Note: the PDK is modified. The flow below ran on IHP SG13G2 with a modified .lib file, in which the cells' delays, pin capacitances and power were randomly rescaled. The results are therefore not those of the original IHP SG13G2. The other PDK files (.lef, .gds, wire RC) are unchanged.

<file path="config.mk">
export PLATFORM = ihp-sg13g2
export DESIGN_NAME = mask_txn_sequencer
export DESIGN_NICKNAME = d
export VERILOG_FILES = /design/src/rtl/mask_txn_sequencer.sv
export SDC_FILE = /design/constraint.sdc
export NUM_CORES = 1
export LEC_CHECK = 0
export ABC_AREA = 1
export BUFFER_PORTS_ARGS = -buffer_cell sg13g2_buf_2
export CORE_MARGIN = 20
export CORE_UTILIZATION = 45
export CTS_CLUSTER_DIAMETER = 40
export DETAILED_ROUTE_END_ITERATION = 8
export GPL_TIMING_DRIVEN = 0
export LIB_FILES = /design/modified/sg13g2_stdcell_typ_1p20V_25C.lib
export PLACE_DENSITY_LB_ADDON = 0.25
export SKIP_LAST_GASP = 1
export SLEW_MARGIN = 20
export SYNTH_ARGS = -nofsm -noshare
export SYNTH_HDL_FRONTEND = slang
export SYNTH_SLANG_ARGS = --single-unit
</file>
<file path="constraint.sdc">
create_clock -name aclk -period 5.8 [get_ports aclk]
set_input_delay 1.16 -clock aclk [delete_from_list [all_inputs] [get_ports aclk]]
set_output_delay 1.16 -clock aclk [all_outputs]
set_load 0.01 [all_outputs]
</file>
<file path="src/rtl/mask_txn_sequencer.sv">
// mask_txn_sequencer: autonomous write-then-readback sweep over NUM_REGS registers via the mask master.
// Build option: define MASK_SEQ_ADDR_PATTERN_EN to XOR each register's data with its address.
module mask_txn_sequencer #(
  parameter int unsigned NUM_REGS    = 4,
  parameter logic [31:0] BASE_ADDR   = 32'h0,
  parameter int unsigned ADDR_STRIDE = 4,
  parameter int unsigned START_HOLD  = 10,
  parameter int unsigned TIMEOUT     = 255
) (
  input  logic        aclk,
  input  logic        areset,
  input  logic        go,
  input  logic [31:0] wr_data,
  input  logic [31:0] out_addr,
  input  logic [4:0]  mask_n,
  input  logic        txn_done,
  input  logic [31:0] rd_data,
  input  logic        wr_resp_err,
  input  logic        rd_resp_err,
  output logic        M_MASK_READ_WRITE_TRANSACTION,
  output logic        M_MASK_START_TRANSACTION,
  output logic        M_MASK_VALID,
  output logic [31:0] M_MASK_ADDR,
  output logic [31:0] M_MASK_DATA,
  output logic [31:0] M_MASK_OUTPUT_ADDR,
  output logic [4:0]  M_MASK_N,
  output logic        busy,
  output logic        done,
  output logic        pass,
  output logic [4:0]  err_count,
  output logic [31:0] fail_addr
);

  // state | meaning
  // IDLE  | waiting for go
  // SETUP | address/data/direction presented, VALID high
  // START | START strobe held for START_HOLD cycles
  // WAIT  | waiting for txn_done, bounded by TIMEOUT
  // ADV   | step to next register or to the read phase
  // FIN   | done pulse, pass/fail published
  typedef enum logic [2:0] {
    S_IDLE, S_SETUP, S_START, S_WAIT, S_ADV, S_FIN
  } state_t;

  localparam logic [7:0] HOLD_LD  = 8'(START_HOLD - 1);
  localparam logic [7:0] TO_LD    = 8'(TIMEOUT - 1);
  localparam logic [3:0] LAST_IDX = 4'(NUM_REGS - 1);

`ifdef MASK_SEQ_ADDR_PATTERN_EN
  localparam logic [31:0] PAT_ADDR_MASK = 32'hFFFF_FFFF;
`else
  localparam logic [31:0] PAT_ADDR_MASK = 32'h0000_0000;
`endif

  function automatic logic [31:0] f_addr(input logic [3:0] idx);
    return BASE_ADDR + (32'(idx) * ADDR_STRIDE);
  endfunction

  function automatic logic [31:0] f_reg_data(input logic [31:0] pat, input logic [31:0] addr);
    return pat ^ (addr & PAT_ADDR_MASK);
  endfunction

  state_t      r_state;
  state_t      w_next_state;
  logic [7:0]  r_timer;
  logic [3:0]  r_idx;
  logic        r_rw;
  logic [31:0] r_pattern;
  logic [31:0] r_addr;
  logic [31:0] r_data;
  logic [31:0] r_out_addr;
  logic [4:0]  r_mask_n;
  logic        r_valid;
  logic        r_busy;
  logic        r_done;
  logic        r_pass;
  logic [4:0]  r_err_count;
  logic [31:0] r_fail_addr;

  logic        w_txn_end;
  logic        w_txn_err;
  logic        w_rd_bad;
  logic [3:0]  w_idx_inc;
  logic [31:0] w_addr_inc;

  assign w_rd_bad   = rd_resp_err || (rd_data != r_data);
  assign w_idx_inc  = r_idx + 4'd1;
  assign w_addr_inc = f_addr(w_idx_inc);

  always_ff @(posedge aclk or posedge areset) begin
    if (areset) r_state <= S_IDLE;
    else        r_state <= w_next_state;
  end

  always_comb begin
    w_next_state = r_state;
    w_txn_end    = 1'b0;
    w_txn_err    = 1'b0;
    case (r_state)
      S_IDLE:  if (go) w_next_state = S_SETUP;
      S_SETUP: w_next_state = S_START;
      S_START: if (r_timer == 8'd0) w_next_state = S_WAIT;
      S_WAIT: begin
        // a completion in the final timeout cycle wins over the timeout
        if (txn_done) begin
          w_txn_end = 1'b1;
          w_txn_err = r_rw ? w_rd_bad : wr_resp_err;
        end else if (r_timer == 8'd0) begin
          w_txn_end = 1'b1;
          w_txn_err = 1'b1;
        end
        if (w_txn_end) w_next_state = S_ADV;
      end
      S_ADV: begin
        if (r_idx == LAST_IDX && r_rw) w_next_state = S_FIN;
        else                           w_next_state = S_SETUP;
      end
      S_FIN:   w_next_state = S_IDLE;
      default: w_next_state = S_IDLE;
    endcase
  end

  always_ff @(posedge aclk or posedge areset) begin
    if (areset) begin
      r_timer     <= '0;
      r_idx       <= '0;
      r_rw        <= 1'b0;
      r_pattern   <= '0;
      r_addr      <= '0;
      r_data      <= '0;
      r_out_addr  <= '0;
      r_mask_n    <= '0;
      r_valid     <= 1'b0;
      r_busy      <= 1'b0;
      r_done      <= 1'b0;
      r_pass      <= 1'b0;
      r_err_count <= '0;
      r_fail_addr <= '0;
    end else begin
      r_done <= 1'b0;
      case (r_state)
        S_IDLE: begin
          if (go) begin
            r_pattern   <= wr_data;
            r_out_addr  <= out_addr;
            r_mask_n    <= mask_n;
            r_err_count <= '0;
            r_pass      <= 1'b0;
            r_fail_addr <= '0;
            r_idx       <= '0;
            r_rw        <= 1'b0;
            r_addr      <= BASE_ADDR;
            r_data      <= f_reg_data(wr_data, BASE_ADDR);
            r_busy      <= 1'b1;
            r_valid     <= 1'b1;
          end
        end
        S_SETUP: r_timer <= HOLD_LD;
        S_START: begin
          if (r_timer == 8'd0) r_timer <= TO_LD;
          else                 r_timer <= r_timer - 8'd1;
        end
        S_WAIT: begin
          if (!w_txn_end) r_timer <= r_timer - 8'd1;
          if (w_txn_err) begin
            if (r_err_count != 5'd31) r_err_count <= r_err_count + 5'd1;
            if (r_err_count == 5'd0)  r_fail_addr <= r_addr;
          end
        end
        S_ADV: begin
          if (r_idx != LAST_IDX) begin
            r_idx  <= w_idx_inc;
            r_addr <= w_addr_inc;
            r_data <= f_reg_data(r_pattern, w_addr_inc);
          end else if (!r_rw) begin
            r_rw   <= 1'b1;
            r_idx  <= '0;
            r_addr <= BASE_ADDR;
            r_data <= f_reg_data(r_pattern, BASE_ADDR);
          end else begin
            r_done  <= 1'b1;
            r_pass  <= (r_err_count == 5'd0);
            r_busy  <= 1'b0;
            r_valid <= 1'b0;
          end
        end
        default: ;
      endcase
    end
  end

  assign M_MASK_START_TRANSACTION      = (r_state == S_START);
  assign M_MASK_READ_WRITE_TRANSACTION = r_rw;
  assign M_MASK_VALID                  = r_valid;
  assign M_MASK_ADDR                   = r_addr;
  assign M_MASK_DATA                   = r_data;
  assign M_MASK_OUTPUT_ADDR            = r_out_addr;
  assign M_MASK_N                      = r_mask_n;
  assign busy                          = r_busy;
  assign done                          = r_done;
  assign pass                          = r_pass;
  assign err_count                     = r_err_count;
  assign fail_addr                     = r_fail_addr;

endmodule

</file>
<file path="ihp-sg13g2_excerpts/config.mk">
# Some lines of ihp-sg13g2/config.mk
# The design's config.mk overrides what is set with ?=.
export DONT_USE_CELLS += \
sg13g2_lgcp_1 \
sg13g2_sighold \
sg13g2_slgcp_1 \
sg13g2_dfrbp_2
export IO_PLACER_V ?= Metal2
export IO_PLACER_H ?= Metal3
export MIN_ROUTING_LAYER    ?= Metal2
export MAX_ROUTING_LAYER    ?= Metal5
</file>
<file path="ihp-sg13g2_excerpts/tech.lef">
# Some lines of ihp-sg13g2/lef/sg13g2_tech.lef
LAYER Metal2
  TYPE ROUTING ;
  DIRECTION VERTICAL ;
  PITCH 0.48 ;
  WIDTH 0.20 ;
END Metal2
LAYER Metal3
  TYPE ROUTING ;
  DIRECTION HORIZONTAL ;
  PITCH 0.42 ;
  WIDTH 0.20 ;
END Metal3
LAYER Metal4
  TYPE ROUTING ;
  DIRECTION VERTICAL ;
  PITCH 0.48 ;
  WIDTH 0.20 ;
END Metal4
LAYER Metal5
  TYPE ROUTING ;
  DIRECTION HORIZONTAL ;
  PITCH 0.42 ;
  WIDTH 0.20 ;
END Metal5
# Some lines of ihp-sg13g2/lef/sg13g2_stdcell.lef
SITE CoreSite
  CLASS CORE ;
  SIZE 0.48 BY 3.78 ;
END CoreSite
</file>
<file path="ihp-sg13g2_excerpts/setRC.tcl">
# Some lines of ihp-sg13g2/setRC.tcl
# kohm/um and pF/um, for estimates until the routed wires are extracted.
set_layer_rc -layer Metal2 -resistance 2.53519E-03 -capacitance 1.69121E-04
set_layer_rc -layer Metal3 -resistance 1.54329E-03 -capacitance 1.82832E-04
set_layer_rc -layer Metal4 -resistance 6.31424E-04 -capacitance 1.66454E-04
set_layer_rc -layer Metal5 -resistance 6.84051E-04 -capacitance 8.57431E-05
set_wire_rc -signal -resistance 2.07259E-03 -capacitance 1.73072E-04
set_wire_rc -clock -resistance 2.48603E-03 -capacitance 1.44812E-04
</file>
<file path="ihp-sg13g2_excerpts/modified/cells.lib">
/* Modified .lib (not the original IHP SG13G2 values) */
/* Excerpt of the modified library that the flow read. It holds, for a selection of cell families,
   the type with the most instances after synthesis of the first run. It also covers part of the
   worst setup path after layout of the first run. Some of that path's arcs have their delay table,
   with only the index points near the path's slews and loads. Further tables are examples, with
   their first few index points only. Other cells, attributes and tables are omitted. */
/* /design/modified/sg13g2_stdcell_typ_1p20V_25C.lib (modified) */
library (sg13g2_stdcell_typ_1p20V_25C) {
  delay_model : table_lookup;
  capacitive_load_unit (1,pf);
  leakage_power_unit : "1pW";
  time_unit : "1ns";
  voltage_unit : "1V";
  input_threshold_pct_fall : 50;
  input_threshold_pct_rise : 50;
  nom_voltage : 1.2;
  output_threshold_pct_fall : 50;
  output_threshold_pct_rise : 50;
  slew_lower_threshold_pct_fall : 20;
  slew_lower_threshold_pct_rise : 20;
  slew_upper_threshold_pct_fall : 80;
  slew_upper_threshold_pct_rise : 80;
  power_lut_template (POWER_7x7ds1) {
    variable_1 : input_transition_time;
    variable_2 : total_output_net_capacitance;
  }
  lu_table_template (TIMING_DELAY_7x7ds1) {
    variable_1 : input_net_transition;
    variable_2 : total_output_net_capacitance;
  }
  power_lut_template (passive_POWER_7x1ds1) {
    variable_1 : input_transition_time;
  }
  cell (sg13g2_a21oi_1) {
    area : 9.072;
    cell_leakage_power : 77.8444;
    pin (Y) {
      direction : "output";
      function : "!((A1*A2)+B1)";
      max_capacitance : 0.3;
      timing () {
        related_pin : "A1";
        timing_sense : negative_unate;
        timing_type : combinational;
        cell_rise (TIMING_DELAY_7x7ds1) {
          index_1 ("0.0966, 0.174, 0.3294");
          index_2 ("0.001, 0.0234");
          values ( \
            "0.0980745, 0.285069", \
            "0.117094, 0.32191", \
            "0.140725, 0.386882" \
          );
        }
      }
    }
    pin (A1) {
      direction : "input";
      capacitance : 0.00256183;
    }
    pin (A2) {
      direction : "input";
      capacitance : 0.00259207;
    }
    pin (B1) {
      direction : "input";
      capacitance : 0.00244655;
    }
  }
  cell (sg13g2_and2_1) {
    area : 9.072;
    cell_leakage_power : 92.1987;
    pin (X) {
      direction : "output";
      function : "(A*B)";
      max_capacitance : 0.3;
      timing () {
        related_pin : "A";
        timing_sense : positive_unate;
        timing_type : combinational;
        cell_rise (TIMING_DELAY_7x7ds1) {
          index_1 ("0.0186, 0.0966, 0.174");
          index_2 ("0.001, 0.0234");
          values ( \
            "0.0881757, 0.179659", \
            "0.130988, 0.223766", \
            "0.159083, 0.252959" \
          );
        }
      }
    }
    pin (A) {
      direction : "input";
      capacitance : 0.00274596;
    }
    pin (B) {
      direction : "input";
      capacitance : 0.00273901;
    }
  }
  cell (sg13g2_buf_1) {
    area : 7.2576;
    cell_leakage_power : 62.8807;
    pin (X) {
      direction : "output";
      function : "A";
      max_capacitance : 0.3;
    }
    pin (A) {
      direction : "input";
      capacitance : 0.00176544;
    }
  }
  cell (sg13g2_buf_2) {
    area : 9.072;
    pin (X) {
      direction : "output";
      function : "A";
      max_capacitance : 0.6;
      timing () {
        related_pin : "A";
        timing_sense : positive_unate;
        timing_type : combinational;
        cell_rise (TIMING_DELAY_7x7ds1) {
          index_1 ("0.0186, 0.0966");
          index_2 ("0.001, 0.0468, 0.078");
          values ( \
            "0.0493401, 0.111058, 0.149571", \
            "0.0822874, 0.144956, 0.183427" \
          );
        }
      }
    }
    pin (A) {
      direction : "input";
      capacitance : 0.00204302;
    }
  }
  cell (sg13g2_dfrbpq_1) {
    area : 48.9888;
    cell_leakage_power : 214.417;
    pin (Q) {
      direction : "output";
      function : "IQ";
      max_capacitance : 0.3;
      timing () {
        related_pin : "CLK";
        timing_sense : non_unate;
        timing_type : rising_edge;
        cell_rise (TIMING_DELAY_7x7ds1) {
          index_1 ("0.0186, 0.0966, 0.174");
          index_2 ("0.001, 0.0234");
          values ( \
            "0.261041, 0.369999", \
            "0.323785, 0.433702", \
            "0.366652, 0.476367" \
          );
        }
      }
    }
    pin (CLK) {
      direction : "input";
      capacitance : 0.00293586;
      internal_power () {
        rise_power (passive_POWER_7x1ds1) {
          index_1 ("0.0186, 0.0966, 0.174");
          values ( \
            "0.0112677, 0.0108737, 0.0109006" \
          );
        }
      }
    }
    pin (D) {
      direction : "input";
      capacitance : 0.0015048;
    }
    pin (RESET_B) {
      direction : "input";
      capacitance : 0.00539186;
    }
    ff (IQ,IQN) {
      clear : "RESET_B'";
      clocked_on : "CLK";
      next_state : "D";
    }
  }
  cell (sg13g2_inv_1) {
    area : 5.4432;
    cell_leakage_power : 34.6518;
    pin (Y) {
      direction : "output";
      function : "!(A)";
      max_capacitance : 0.3;
      timing () {
        related_pin : "A";
        timing_sense : negative_unate;
        timing_type : combinational;
        cell_fall (TIMING_DELAY_7x7ds1) {
          index_1 ("0.0186, 0.0966, 0.174");
          index_2 ("0.001, 0.0234, 0.039");
          values ( \
            "0.0180943, 0.0656549, 0.0970133", \
            "0.0361126, 0.107244, 0.141489", \
            "0.0458702, 0.138224, 0.178517" \
          );
        }
      }
    }
    pin (A) {
      direction : "input";
      capacitance : 0.00263805;
    }
  }
  cell (sg13g2_mux2_1) {
    area : 18.144;
    cell_leakage_power : 100.999;
    pin (X) {
      direction : "output";
      function : "(!S*A0)+(S*A1)";
      max_capacitance : 0.3;
      timing () {
        related_pin : "A0";
        timing_sense : positive_unate;
        timing_type : combinational;
        cell_rise (TIMING_DELAY_7x7ds1) {
          index_1 ("0.0186, 0.0966, 0.174");
          index_2 ("0.001, 0.0234, 0.039");
          values ( \
            "0.104979, 0.198819, 0.257803", \
            "0.152169, 0.246451, 0.305563", \
            "0.184282, 0.27975, 0.339052" \
          );
        }
      }
    }
    pin (A0) {
      direction : "input";
      capacitance : 0.00264152;
    }
    pin (A1) {
      direction : "input";
      capacitance : 0.00274038;
    }
    pin (S) {
      direction : "input";
      capacitance : 0.00479779;
    }
  }
  cell (sg13g2_nand2_1) {
    area : 7.2576;
    cell_leakage_power : 44.6851;
    pin (Y) {
      direction : "output";
      function : "!(A*B)";
      max_capacitance : 0.3;
      internal_power () {
        related_pin : "B";
        rise_power (POWER_7x7ds1) {
          index_1 ("0.0186, 0.0966, 0.174");
          index_2 ("0.001, 0.0234");
          values ( \
            "0.00262787, 0.00282663", \
            "0.00242235, 0.00264324", \
            "0.00257908, 0.00256016" \
          );
        }
      }
    }
    pin (A) {
      direction : "input";
      capacitance : 0.00277049;
    }
    pin (B) {
      direction : "input";
      capacitance : 0.002859;
    }
  }
  cell (sg13g2_nand3_1) {
    area : 9.072;
    pin (Y) {
      direction : "output";
      function : "!(A*B*C)";
      max_capacitance : 0.3;
      timing () {
        related_pin : "A";
        timing_sense : negative_unate;
        timing_type : combinational;
        cell_rise (TIMING_DELAY_7x7ds1) {
          index_1 ("0.0186, 0.0966, 0.174");
          index_2 ("0.001, 0.0234");
          values ( \
            "0.0361222, 0.126036", \
            "0.0695048, 0.186639", \
            "0.0860699, 0.234797" \
          );
        }
      }
    }
    pin (A) {
      direction : "input";
      capacitance : 0.00276458;
    }
    pin (B) {
      direction : "input";
      capacitance : 0.00288911;
    }
    pin (C) {
      direction : "input";
      capacitance : 0.00286;
    }
  }
  cell (sg13g2_nor2_1) {
    area : 7.2576;
    cell_leakage_power : 45.6079;
    pin (Y) {
      direction : "output";
      function : "!(A+B)";
      max_capacitance : 0.3;
    }
    pin (A) {
      direction : "input";
      capacitance : 0.00301027;
    }
    pin (B) {
      direction : "input";
      capacitance : 0.00288987;
    }
  }
  cell (sg13g2_nor2b_1) {
    area : 9.072;
    pin (Y) {
      direction : "output";
      function : "!(A+!B_N)";
      max_capacitance : 0.3;
      timing () {
        related_pin : "B_N";
        timing_sense : positive_unate;
        timing_type : combinational;
        cell_rise (TIMING_DELAY_7x7ds1) {
          index_1 ("0.0186, 0.0966");
          index_2 ("0.001, 0.0234");
          values ( \
            "0.107117, 0.302767", \
            "0.157089, 0.353108" \
          );
        }
      }
    }
    pin (A) {
      direction : "input";
      capacitance : 0.00289425;
    }
    pin (B_N) {
      direction : "input";
      capacitance : 0.00224327;
    }
  }
  cell (sg13g2_o21ai_1) {
    area : 9.072;
    cell_leakage_power : 70.9184;
    pin (Y) {
      direction : "output";
      function : "!((A1+A2)*B1)";
      max_capacitance : 0.3;
      timing () {
        related_pin : "A1";
        timing_sense : negative_unate;
        timing_type : combinational;
        cell_rise (TIMING_DELAY_7x7ds1) {
          index_1 ("0.0186, 0.0966, 0.174");
          index_2 ("0.001, 0.0234");
          values ( \
            "0.0755309, 0.252699", \
            "0.107744, 0.289316", \
            "0.128689, 0.320654" \
          );
        }
      }
      internal_power () {
        related_pin : "B1";
        rise_power (POWER_7x7ds1) {
          index_1 ("0.0186, 0.0966");
          index_2 ("0.001, 0.0234");
          values ( \
            "0.0017434, 0.00227209", \
            "0.00158552, 0.00202911" \
          );
        }
      }
    }
    pin (A1) {
      direction : "input";
      capacitance : 0.00380985;
    }
    pin (A2) {
      direction : "input";
      capacitance : 0.00377488;
    }
    pin (B1) {
      direction : "input";
      capacitance : 0.00362688;
    }
  }
  cell (sg13g2_or2_1) {
    area : 9.072;
    cell_leakage_power : 87.3202;
    pin (X) {
      direction : "output";
      function : "(A+B)";
      max_capacitance : 0.3;
      timing () {
        related_pin : "A";
        timing_sense : positive_unate;
        timing_type : combinational;
        cell_rise (TIMING_DELAY_7x7ds1) {
          index_1 ("0.0186, 0.0966");
          index_2 ("0.001, 0.0234");
          values ( \
            "0.062567, 0.135799", \
            "0.103819, 0.177631" \
          );
        }
      }
    }
    pin (A) {
      direction : "input";
      capacitance : 0.00222187;
    }
    pin (B) {
      direction : "input";
      capacitance : 0.00206741;
    }
  }
  cell (sg13g2_tielo) {
    area : 7.2576;
    cell_leakage_power : 45.1214;
    pin (L_LO) {
      direction : "output";
      function : "0";
    }
  }
  cell (sg13g2_xnor2_1) {
    area : 14.5152;
    cell_leakage_power : 74.0115;
    pin (Y) {
      direction : "output";
      function : "!(A^B)";
      max_capacitance : 0.3;
      timing () {
        related_pin : "A";
        timing_sense : non_unate;
        timing_type : combinational;
        cell_rise (TIMING_DELAY_7x7ds1) {
          index_1 ("0.0186, 0.0966");
          index_2 ("0.001, 0.0234, 0.039");
          values ( \
            "0.0848579, 0.290807, 0.431101", \
            "0.127823, 0.340989, 0.481851" \
          );
        }
      }
    }
    pin (A) {
      direction : "input";
      capacitance : 0.00579044;
    }
    pin (B) {
      direction : "input";
      capacitance : 0.00524096;
    }
  }
}
</file>
# results with the modified .lib
The excerpt's cells in the synthesized netlist of the first run
{ "synth_cells_by_type": {"columns": ["cell_type", "count", "total_area_um2"], "rows": [
  ["nand2_1", 194, 1408.0],
  ["dfrbpq_1", 129, 6319.6],
  ["o21ai_1", 109, 988.8],
  ["inv_1", 108, 587.9],
  ["buf_1", 80, 580.6],
  ["mux2_1", 38, 689.5],
  ["nor2_1", 35, 254.0],
  ["nand3_1", 26, 235.9],
  ["a21oi_1", 13, 117.9],
  ["or2_1", 8, 72.6],
  ["xnor2_1", 4, 58.1],
  ["and2_1", 3, 27.2],
  ["nor2b_1", 3, 27.2],
  ["tielo", 1, 7.3],
  ["other types (7)", 22, 224.9],
  ["all cells", 773, 11599.4]
]} }

Worst setup path after layout of the first run, arc by arc
With extracted wires. A load is pins plus wire; the timer also models wire resistance, so a delay can differ from the table's value at that load.
{ "layout_launch": {"kind": "in2reg", "port_arrival_ns": 1.1600} }
{ "layout_arcs": {"columns": ["cell_type", "arc", "edges", "input_wire_delay_ns", "input_slew_ns", "output_load_pF", "cell_delay_ns", "out_arrival_ns"], "rows": [
  ["buf_2", "A to X", "rise to rise", 0.0001, 0.0001, 0.0069, 0.0495, 1.2095],
  ["inv_1", "A to Y", "rise to fall", 0.0000, 0.0219, 0.0033, 0.0239, 1.2335],
  ["nand2_1", "A to Y", "fall to rise", 0.0000, 0.0156, 0.0040, 0.0427, 1.2762],
  ["nand2_1", "A to Y", "rise to fall", 0.0000, 0.0662, 0.0082, 0.1095, 1.3858],
  ["nor2_1", "B to Y", "fall to rise", 0.0001, 0.0894, 0.0037, 0.1097, 1.4956],
  ["nor2b_1", "B_N to Y", "rise to rise", 0.0000, 0.0912, 0.0034, 0.1750, 1.6706],
  ["nand2_1", "B to Y", "rise to fall", 0.0000, 0.0943, 0.0162, 0.1834, 1.8540],
  ["nor2b_1", "A to Y", "fall to rise", 0.0004, 0.1603, 0.0035, 0.1287, 1.9830],
  ["nand2_1", "A to Y", "rise to fall", 0.0000, 0.1082, 0.0090, 0.1358, 2.1188],
  ["a21oi_1", "A1 to Y", "fall to rise", 0.0002, 0.1125, 0.0165, 0.2335, 2.3524],
  ["nor2_2", "B to Y", "rise to fall", 0.0002, 0.2192, 0.0096, 0.1185, 2.4712],
  ["buf_1", "A to X", "fall to fall", 0.0001, 0.0826, 0.0347, 0.1416, 2.6128],
  ["nand3_1", "A to Y", "fall to rise", 0.0004, 0.0996, 0.0046, 0.0894, 2.7026],
  ["nand2_1", "B to Y", "rise to fall", 0.0000, 0.0970, 0.0050, 0.1110, 2.8137]
]} }
{ "layout_capture": {"arrival_time_ns": 2.8137, "required_ns": 5.8662, "slack_ns": 3.0526} }

# results with the modified .lib
==> results of run 1 <==
-- stage by stage --
step,area [µm²],hold WS [ps]
2_1_floorplan,12000,417.4
3_3_place_gp,13760,429.3
3_5_place_dp,14110,435.7
4_1_cts,15630,448.6
5_1_grt,15630,461.2
6_report,15630,444.9
-- layout make-up --
cell class	instances	area [µm²]	share of cell area
flip-flops and latches	129	6320	0.4044
multi-input cells	454	4090	0.2617
clock buffers	50	1519	0.09719
repair buffers	242	2108	0.1349
inverters	108	587.9	0.03762
plain buffers	81	595.1	0.03809
tie cells	56	406.4	0.02601
-- tightest hold or removal path, delay by kind of cell, from the launching register on --
family,cells,cell delay [ps]
buffers and inverters,1,50
AOI/OAI and AO/OA,1,70
DFF,1,270
-- power breakdown --
part           switching, µW  internal, µW
Sequential                 0          1170
Combinational           40.8          38.9
Clock                    308           983
-- placed cells by master, fill, tap and decap left out, drive strengths merged --
cell type	count
nand2b	4
buf	373
nand2	194
tielo	56
dfrbpq	129
a21o	2
mux2	38
and2	3
nand3	26
inv	108
a22oi	1
nor3	8
or2	8
xnor2	4
nor2b	3
o21ai	109
a21oi	13
nand4	2
nor2	39
-- Yosys cell counts --
cell / n / area share
nand2_1: 194 / 0.12
dfrbpq_1: 129 / 0.54
o21ai_1: 109 / 0.085
inv_1: 108 / 0.051
buf_1: 80 / 0.050
mux2_1: 38 / 0.059
nor2_1: 35 / 0.022
nand3_1: 26 / 0.020
a21oi_1: 13 / 0.010
nor3_1: 8 / 0.0063
or2_1: 8 / 0.0063
nand2b_1: 4 / 0.0031
nor2_2: 4 / 0.0038
xnor2_1: 4 / 0.0050
and2_1: 3 / 0.0023
nor2b_1: 3 / 0.0023
a21o_1: 2 / 0.0022
nand4_1: 2 / 0.0019
a22oi_1: 1 / 0.00094
buf_4: 1 / 0.0013
tielo: 1 / 0.00063
-- worst max-delay path by stage --
| stage | startpoint | to | slack (ps) |
|---|---|---|---|
| 6_report | rd_data[3] | fail_addr[2]$_DFFE_PP0P_ | 3050 |
| 3_3_place_gp | areset | M_MASK_OUTPUT_ADDR[0]$_DFFE_PP0P_ | 1000 |
| 5_1_grt | rd_data[0] | fail_addr[2]$_DFFE_PP0P_ | 2850 |
| 2_1_floorplan | areset | M_MASK_ADDR[2]$_DFFE_PP0P_ | 1920 |
| 4_1_cts | rd_data[29] | err_count[3]$_DFFE_PP0P_ | 3040 |
| 3_5_place_dp | rd_data[29] | fail_addr[2]$_DFFE_PP0P_ | 2740 |
-- registers in the layout, summed over array words and instances, names as in the netlist, 4 cells and up --
| signal | flops |
|---|---|
| M_MASK_ADDR | 4 |
| M_MASK_DATA | 32 |
| M_MASK_N | 5 |
| M_MASK_OUTPUT_ADDR | 32 |
| err_count | 5 |
| fail_addr | 4 |
| r_pattern | 32 |
| r_timer | 8 |
-- logic make-up (layout without fill, tap and decap cells) --
| logic type | count (synthesis) | in the layout | synth area share |
|---|---|---|---|
| buffers and inverters | 189 | 481 | 0.1020 |
| multiplexers | 38 | 38 | 0.05944 |
| AND/OR/NAND/NOR | 287 | 287 | 0.1896 |
| other | 1 | 56 | 0.0006257 |
| flip-flops | 129 | 129 | 0.5448 |
| XOR/XNOR | 4 | 4 | 0.005005 |
| AO/OA/AOI/OAI | 125 | 125 | 0.09854 |
-- metal layers --
metal	GRT usage	wire length, µm	up-vias
Metal3	0.1583	13370	109
Metal1	-	-	3140
Metal2	0.2403	15480	2600
Metal5	0	0	-
Metal4	0	667	0
==> results.py, run 1 <==
metrics = {
    "status": {
        "outcome": "finished with violations",
        "violations": "fanout limit",
    },
    "yosys": {
        "yosys_register_bits": 129,
        "synthDistinctLibCells": 21,
        "mappedNetlistArea_um2": 11600,
        "seq_area_frac_synth": 0.5448,
        "yosysWarnings": 1,
        "syn_avg_cell_area_um2": 15.01,
        "netlist_instances": 773,
    },
    "worst_setup_path": {
        "rr_endpoint": "M_MASK_DATA[12]$_DFFE_PP0P_",
        "critPathRequiredTime_ps": 5870,
        "rr_startpoint": "r_state[1]$_DFFE_PP0P_",
        "worstSetupPathType": "input port to flop",
        "crit_path_max_fanout": 8,
        "critPathBufInv": 3,
        "crit_top_cell": "nand2_1",
        "cp_slowest_stage_delay_ps": 230,
        "rrSetupSlack_ps": 3290,
        "reg2regPathDepth": 9,
        "path_cells": "buf_2 > inv_1 > nand2_1 > nand2_1 > nor2_1 > nor2b_1 > nand2_1 > nor2b_1 > nand2_1 > a21oi_1 > nor2_2 > buf_1 > nand3_1 > nand2_1",
        "end_kind": "flop",
        "cp_top_family": "simple AND/OR/NAND/NOR gates",
        "worst_path_max_delay_cell": "a21oi_1",
        "worstPathArrival_ps": 2810,
        "crit_cells": 14,
        "startpoint_type": "input port",
    },
    "grt": {
        "grt_pass1_vias": 6090,
        "gr-total-overflow": 0,
        "grt_start_max_net_pins": 17,
        "grt_first_pass_wirelength_um": 43520,
        "grt_usage": 0.09748,
        "antenna_found_initial": 0,
    },
    "sta": {
        "period_share": 0.4737,
        "max_slew.worst_pin.slew_ps": 329.6,
        "max_freq_ghz": 0.3640,
        "hold_viol": 0,
        "rsz0062_at_grt": "no",
        "maxSlewHeadroom": 0.8685,
        "drv_fanout": 1,
        "final.setup.tns_ps": 0,
        "clock_skew_ps": 4.507,
        "setup_viol": 0,
        "maxSlewViolCount": 0,
        "setup_ws_ps": 3053,
        "period_minus_slack_ps": 2747,
    },
    "placement": {
        "io_buffers": 194,
        "place_ws_ps": 2736,
        "gp_routability_congestion": 0.5644,
        "hpwlAfterDp_um": 23920,
        "place_inst": 1070,
    },
    "layout": {
        "insertedDiodeCount": 0,
        "final_util": 0.6289,
        "nets": 1228,
        "instances_no_fill": 1120,
        "fillers": 1318,
        "layout-drive-gt1-share": 0.2223,
        "areaGrowthSynthToFinish_pct": 34.71,
    },
    "routing": {
        "route.detailed.drc": 0,
        "drt_first_pass_iters": 4,
        "drtAntennaViolNets": 0,
        "wire_per_inst_um": 26.36,
        "drt-vias-per-instance": 5.222,
        "vias": 5849,
        "drt-initial-drc-count": 241,
        "wl_um": 29520,
    },
    "die": {
        "coreArea_um2": 24850,
        "io_pins": 251,
        "die-area_um2": 40220,
        "die_h_um": 200.6,
        "start_util": 0.4668,
        "fp-row-count": 41,
        "taps": 0,
        "die_x_um": 200.6,
    },
    "clocking": {
        "path_clk_slew_ps": 20,
        "cts_resized": 0,
        "cts_hold_buf": 0,
        "numClockSinks": 129,
        "cts_tree": "done",
        "cts_buffers": 49,
        "clockBufferDepth": 3,
        "insertion_delay_ps": 290,
        "cts-htree-levels": 5,
        "cts-root-buf": "buf_8",
        "post-cts-setup-buffers": 0,
    },
    "hold_path": {
        "hold_path_class": "flop to flop",
        "hold_start": "r_pattern[10]$_DFFE_PP0P_",
        "hold_path_end": "r_pattern[10]$_DFFE_PP0P_",
        "hold_depth": 2,
    },
    "job": {
        "drv_cap": 0,
    },
    "power": {
        "peakVddDrop_mv": 2.639,
        "cellLeakagePower_uw": 0.4682,
        "report.power.total_uw": 2540,
        "powerDensity_nw_per_um2": 162.6,
    },
}
(Power assumes the default switching activity.)
==> run 2, diff against run 1 <==
- clock period: 5.8 -> 2.85 ns (I/O delays scaled with it)
# results with the modified .lib
==> run 2 against run 1 <==
The run still ends with fanout limit unresolved. Combinational power grew 100%. Sequential cell count is the same. Routed wire length shrank 1.1%. Highest routed layer is now Metal5. Hold slack gained 4.9 ps. Clock skew grew 6.1 ps. Non-clock buffer count grew 1. Sequential share of layout area is essentially flat.
==> results.py, run 2 (synthesis results as in run 1) <==
metrics = {
    "grt": {
        "grt_pass1_vias": 5966,
        "grt_start_max_net_pins": 17,
        "gr-total-overflow": 0,
        "grt_usage": 0.09658,
        "antenna_found_initial": 0,
        "grt_first_pass_wirelength_um": 43040,
    },
    "placement": {
        "io_buffers": 194,
        "gp_routability_congestion": 0.5579,
        "place_inst": 1069,
        "place_ws_ps": 369.6,
        "hpwlAfterDp_um": 23670,
    },
    "routing": {
        "drt-vias-per-instance": 5.230,
        "wl_um": 29210,
        "drt-initial-drc-count": 217,
        "drtAntennaViolNets": 0,
        "routed-wl-metal3_um": 13240,
        "route.detailed.drc": 0,
        "wl_metal4_um": 730,
        "vias": 5863,
        "metal2_length_um": 15180,
        "wire_per_inst_um": 26.05,
        "drt_first_pass_iters": 4,
    },
    "layout": {
        "register_area_um2": 6320,
        "fillers": 1317,
        "final_util": 0.6295,
        "areaGrowthSynthToFinish_pct": 34.83,
        "insertedDiodeCount": 0,
        "final_common_cell": "buf_2",
        "layout-drive-gt1-share": 0.2248,
        "nets": 1229,
        "instances_no_fill": 1121,
        "final_cell_mix": "buf_2 (195), nand2_1 (193), dfrbpq_1 (129)",
        "multi_input_area_um2": 4093,
    },
    "sta": {
        "final.setup.tns_ps": 0,
        "period_share": 0.8331,
        "setup_viol": 0,
        "hold_viol": 0,
        "maxSlewHeadroom": 0.8791,
        "max_freq_ghz": 0.4212,
        "maxSlewViolCount": 0,
        "setup_ws_ps": 475.6,
        "period_minus_slack_ps": 2374,
        "drv_fanout": 1,
        "clock_skew_ps": 10.59,
        "rsz0062_at_grt": "no",
        "max_slew.worst_pin.slew_ps": 303.1,
    },
    "clocking": {
        "path_clk_slew_ps": 20,
        "cts-root-buf": "buf_8",
        "cts_tree": "done",
        "cts_buffers": 49,
        "clockBufferDepth": 3,
        "cts-htree-levels": 5,
        "insertion_delay_ps": 290,
        "numClockSinks": 129,
    },
    "die": {
        "io_pins": 251,
        "start_util": 0.4668,
        "die_h_um": 200.6,
        "die_x_um": 200.6,
        "die-area_um2": 40220,
        "coreArea_um2": 24850,
        "fp-row-count": 41,
        "taps": 0,
    },
    "worst_setup_path": {
        "end_kind": "flop",
        "rr_endpoint": "r_pattern[2]$_DFFE_PP0P_",
        "rr_startpoint": "r_state[1]$_DFFE_PP0P_",
        "crit_path_max_fanout": 8,
        "critPathRequiredTime_ps": 2900,
        "critical_path.endpoint": "r_pattern[2]$_DFFE_PP0P_",
        "rrSetupSlack_ps": 480,
        "worstPathArrival_ps": 2420,
        "reg2regPathDepth": 13,
        "worstSetupStartpoint": "r_state[1]$_DFFE_PP0P_",
        "startpoint_type": "flop",
        "worstSetupPathType": "flop to flop",
    },
    "power": {
        "cellLeakagePower_uw": 0.4721,
        "peakVddDrop_mv": 5.230,
        "powerDensity_nw_per_um2": 329.9,
        "report.power.total_uw": 5159,
    },
    "status": {
        "violations": "fanout limit",
        "outcome": "finished with violations",
    },
    "hold_path": {
        "hold_path_class": "flop to flop",
    },
    "job": {
        "drv_cap": 0,
    },
}
==> run 2: changes by cell type in the layout (fill, tap and decap cells not counted) <==
cell and change:
inv_1 -1, nand2_1 -1, buf_2 +1, nand2_2 +1, inv_2 +1
==> run 2: worst min path at each step <==
stage                              start                   endpoint  depth (start not counted)
6_report       r_pattern[10]$_DFFE_PP0P_  r_pattern[10]$_DFFE_PP0P_                          2
5_1_grt                      wr_data[24]  r_pattern[24]$_DFFE_PP0P_                          3
4_1_cts         r_pattern[9]$_DFFE_PP0P_   r_pattern[9]$_DFFE_PP0P_                          2
3_5_place_dp    r_pattern[9]$_DFFE_PP0P_   r_pattern[9]$_DFFE_PP0P_                          2
3_3_place_gp    r_pattern[9]$_DFFE_PP0P_   r_pattern[9]$_DFFE_PP0P_                          2
2_1_floorplan  r_pattern[10]$_DFFE_PP0P_  r_pattern[10]$_DFFE_PP0P_                          2
==> run 2: critical path, cell delays in order (launching register included) <==
cell and delay, ps:
dfrbpq_1 320, nor2_1 260, nand2_1 170, or2_1 170, nand2_1 100, inv_1 60
nand2_1 50, buf_1 190, inv_1 120, buf_1 150, buf_1 110, buf_1 110
buf_1 180, o21ai_1 150
==> run 2: cell type report <==
cell class              instances  area share
repair buffers                243      0.1354
flip-flops and latches        129      0.4041
inverters                     108     0.03770
tie cells                      56     0.02599
clock buffers                  50     0.09710
multi-input cells             454      0.2617
plain buffers                  81     0.03805
==> run 2: power by group <==
part	internal, µW	total [µW]	switching, µW
Sequential	2380	2380	0
Combinational	78.9	161	82.0
Clock	2000	2620	619
Total	4460	5160	701
==> run 2: repair_timing <==
action,CTS,global route
setup buffers,0,2
hold buffers,0,0
gates resized for setup,0,1
setup endpoints to repair,0,2
==> run 2: metal layers <==
layer	global-route usage	part of all wire	vias up
Metal5	0	0.0019	-
Metal1	-	-	3144
Metal4	0.002111	0.025	4
Metal3	0.1572	0.45	89
Metal2	0.2356	0.52	2626
==> run 2: stage by stage <==
stage               hold WS [ps]  area (µm²)
floorplan                  417.4       12000
global placement           431.1       13760
detailed placement         436.0       14100
CTS                        445.1       15620
global route               449.9       15640
finish                     449.8       15640
==> run 3, diff against run 2 <==
- clock period: 2.85 -> 2.5 ns (I/O delays scaled with it)
# results with the modified .lib
==> run 3 against run 2 <==
Sequential cell count stayed put. Critical path type unchanged. Non-clock buffer count is 1 higher. Hold slack worse by 24 ps. Combinational power up 14%. Die area unchanged. Utilization is 0.088 points higher. Setup slack got worse by 220 ps. Highest routed layer unchanged. Largest cell class unchanged. The run still ends with fanout limit unresolved. Maximum frequency is 6.0% higher.
==> results.py, run 3 (synthesis results as in run 1) <==
metrics = {
    "sta": {
        "maxSlewHeadroom": 0.8807,
        "period_share": 0.8961,
        "drv_fanout": 1,
        "hold_viol": 0,
        "max_freq_ghz": 0.4464,
        "maxSlewViolCount": 0,
        "clock_skew_ps": 11.48,
        "period_minus_slack_ps": 2240,
        "setup_viol": 0,
        "max_slew.worst_pin.slew_ps": 299.2,
    },
    "grt": {
        "grt_usage": 0.09665,
        "grt_pass1_vias": 5969,
        "antenna_found_initial": 0,
        "gr-total-overflow": 0,
        "grt_first_pass_wirelength_um": 43090,
        "grt_start_max_net_pins": 17,
    },
    "job": {
        "drv_cap": 0,
    },
    "layout": {
        "insertedDiodeCount": 0,
        "fillers": 1317,
        "layout-drive-gt1-share": 0.2282,
        "multi_input_area_um2": 4104,
        "nets": 1230,
        "areaGrowthSynthToFinish_pct": 35.02,
        "final_common_cell": "buf_2",
        "final_cell_mix": "buf_2 (197), nand2_1 (193), dfrbpq_1 (129)",
        "register_area_um2": 6320,
        "instances_no_fill": 1122,
        "final_util": 0.6303,
    },
    "clocking": {
        "clockBufferDepth": 3,
        "insertion_delay_ps": 290,
        "cts_hold_buf": 0,
        "path_clk_slew_ps": 20,
        "cts-htree-levels": 5,
        "cts_buffers": 49,
        "cts_tree": "done",
        "cts-root-buf": "buf_8",
        "numClockSinks": 129,
    },
    "die": {
        "taps": 0,
        "die_x_um": 200.6,
        "io_pins": 251,
        "die-area_um2": 40220,
        "die_h_um": 200.6,
        "fp-row-count": 41,
        "coreArea_um2": 24850,
        "start_util": 0.4668,
    },
    "worst_setup_path": {
        "startpoint_type": "flop",
        "rr_startpoint": "r_timer[0]$_DFFE_PP0P_",
        "worstSetupPathType": "flop to flop",
        "end_kind": "flop",
        "worstSetupStartpoint": "r_timer[0]$_DFFE_PP0P_",
        "critPathRequiredTime_ps": 2570,
        "cp_slowest_stage_delay_ps": 330,
        "path_cells": "nor2_2 > nand4_1 > buf_2 > nor2_2 > nand3_1 > buf_4 > nand3_1 > nand3_1 > buf_2 > nor2_2 > buf_1 > nand3_1 > nand2_1",
        "crit_path_max_fanout": 8,
        "cp_top_family": "simple AND/OR/NAND/NOR gates",
        "crit_top_cell": "nand3_1",
        "worstPathArrival_ps": 2310,
        "worst_path_max_delay_cell": "dfrbpq_1",
        "critPathBufInv": 4,
    },
    "routing": {
        "drtAntennaViolNets": 0,
        "drt-initial-drc-count": 190,
        "wl_um": 29190,
        "drt-vias-per-instance": 5.250,
        "vias": 5891,
        "drt_first_pass_iters": 4,
        "route.detailed.drc": 0,
        "wire_per_inst_um": 26.02,
    },
    "placement": {
        "hpwlAfterDp_um": 23670,
        "io_buffers": 194,
        "place_inst": 1069,
        "gp_routability_congestion": 0.5579,
    },
    "power": {
        "powerDensity_nw_per_um2": 375.6,
        "cellLeakagePower_uw": 0.4708,
        "peakVddDrop_mv": 5.960,
    },
    "hold_path": {
        "hold_start": "wr_data[24]",
        "hold_path_class": "input port to flop",
    },
    "status": {
        "outcome": "finished with violations",
        "violations": "fanout limit",
    },
}
==> run 3: changes by cell type in the layout (fill, tap and decap cells not counted), sizes merged <==
cell,before,now
buf,374,375
==> run 3: power by group <==
group / internal (µW) / switching [µW]
logic: 90.0 / 93.7
clock network: 2280 / 706
registers: 2710 / 0
total: 5080 / 799
==> run 3: worst paths after layout <==
kind | slack, ps | endpoint | cells past startpoint
max in group asynchronous | 1320 | r_pattern[4]$_DFFE_PP0P_ | 5
hold reg to reg | 450 | r_pattern[10]$_DFFE_PP0P_ | 2
setup / recovery | 260 | fail_addr[2]$_DFFE_PP0P_ | 13
hold / removal | 430 | r_pattern[24]$_DFFE_PP0P_ | 3
min in group asynchronous | 780 | fail_addr[4]$_DFFE_PP0P_ | 4
setup reg to reg | 260 | fail_addr[2]$_DFFE_PP0P_ | 13
==> run 3: through the flow <==
stage	worst slack (ps)	TNS, ps	instance area, µm²	hold WS, ps	total power [µW]
global placement	-128.5	-9432	13760	431.1	2900
finish	259.7	0	15660	426.0	5882
global route	-24.53	-24.53	15660	379.8	6023
CTS	11.11	0	15620	412.0	5893
detailed placement	19.58	0	14100	436.0	2904
floorplan	425.5	0	12000	417.4	2818
==> run 3: cell type report <==
class                      instances  area share
timing repair buffer             244      0.1358
clock buffer                      50     0.09696
sequential                       129      0.4035
buffer                            81     0.03811
tie                               56     0.02595
inverter                         108     0.03765
multi-input combinational        454      0.2620
==> run 3: routing by layer <==
layer | part of all wire | routed length (µm) | up-vias | global-route usage
Metal5 | 0.0014 | 42 | - | 0
Metal4 | 0.027 | 774 | 2 | 0.002111
Metal3 | 0.46 | 13290 | 89 | 0.1572
Metal2 | 0.52 | 15080 | 2654 | 0.2359
Metal1 | - | - | 3146 | -
==> run 3: worst min-delay path: cells and delay by family <==
kind	cells	cell delay, ps
compound gates	1	50
simple gates	1	50
buf+inv	1	50
==> run 3: timing repair <==
| action | CTS | global route |
|---|---|---|
| endpoints found under the setup margin | 5 | 63 |
| gates cloned | 0 | 0 |
| setup buffers | 0 | 3 |
| pin swaps | 0 | 2 |
| gates resized for setup | 1 | 3 |
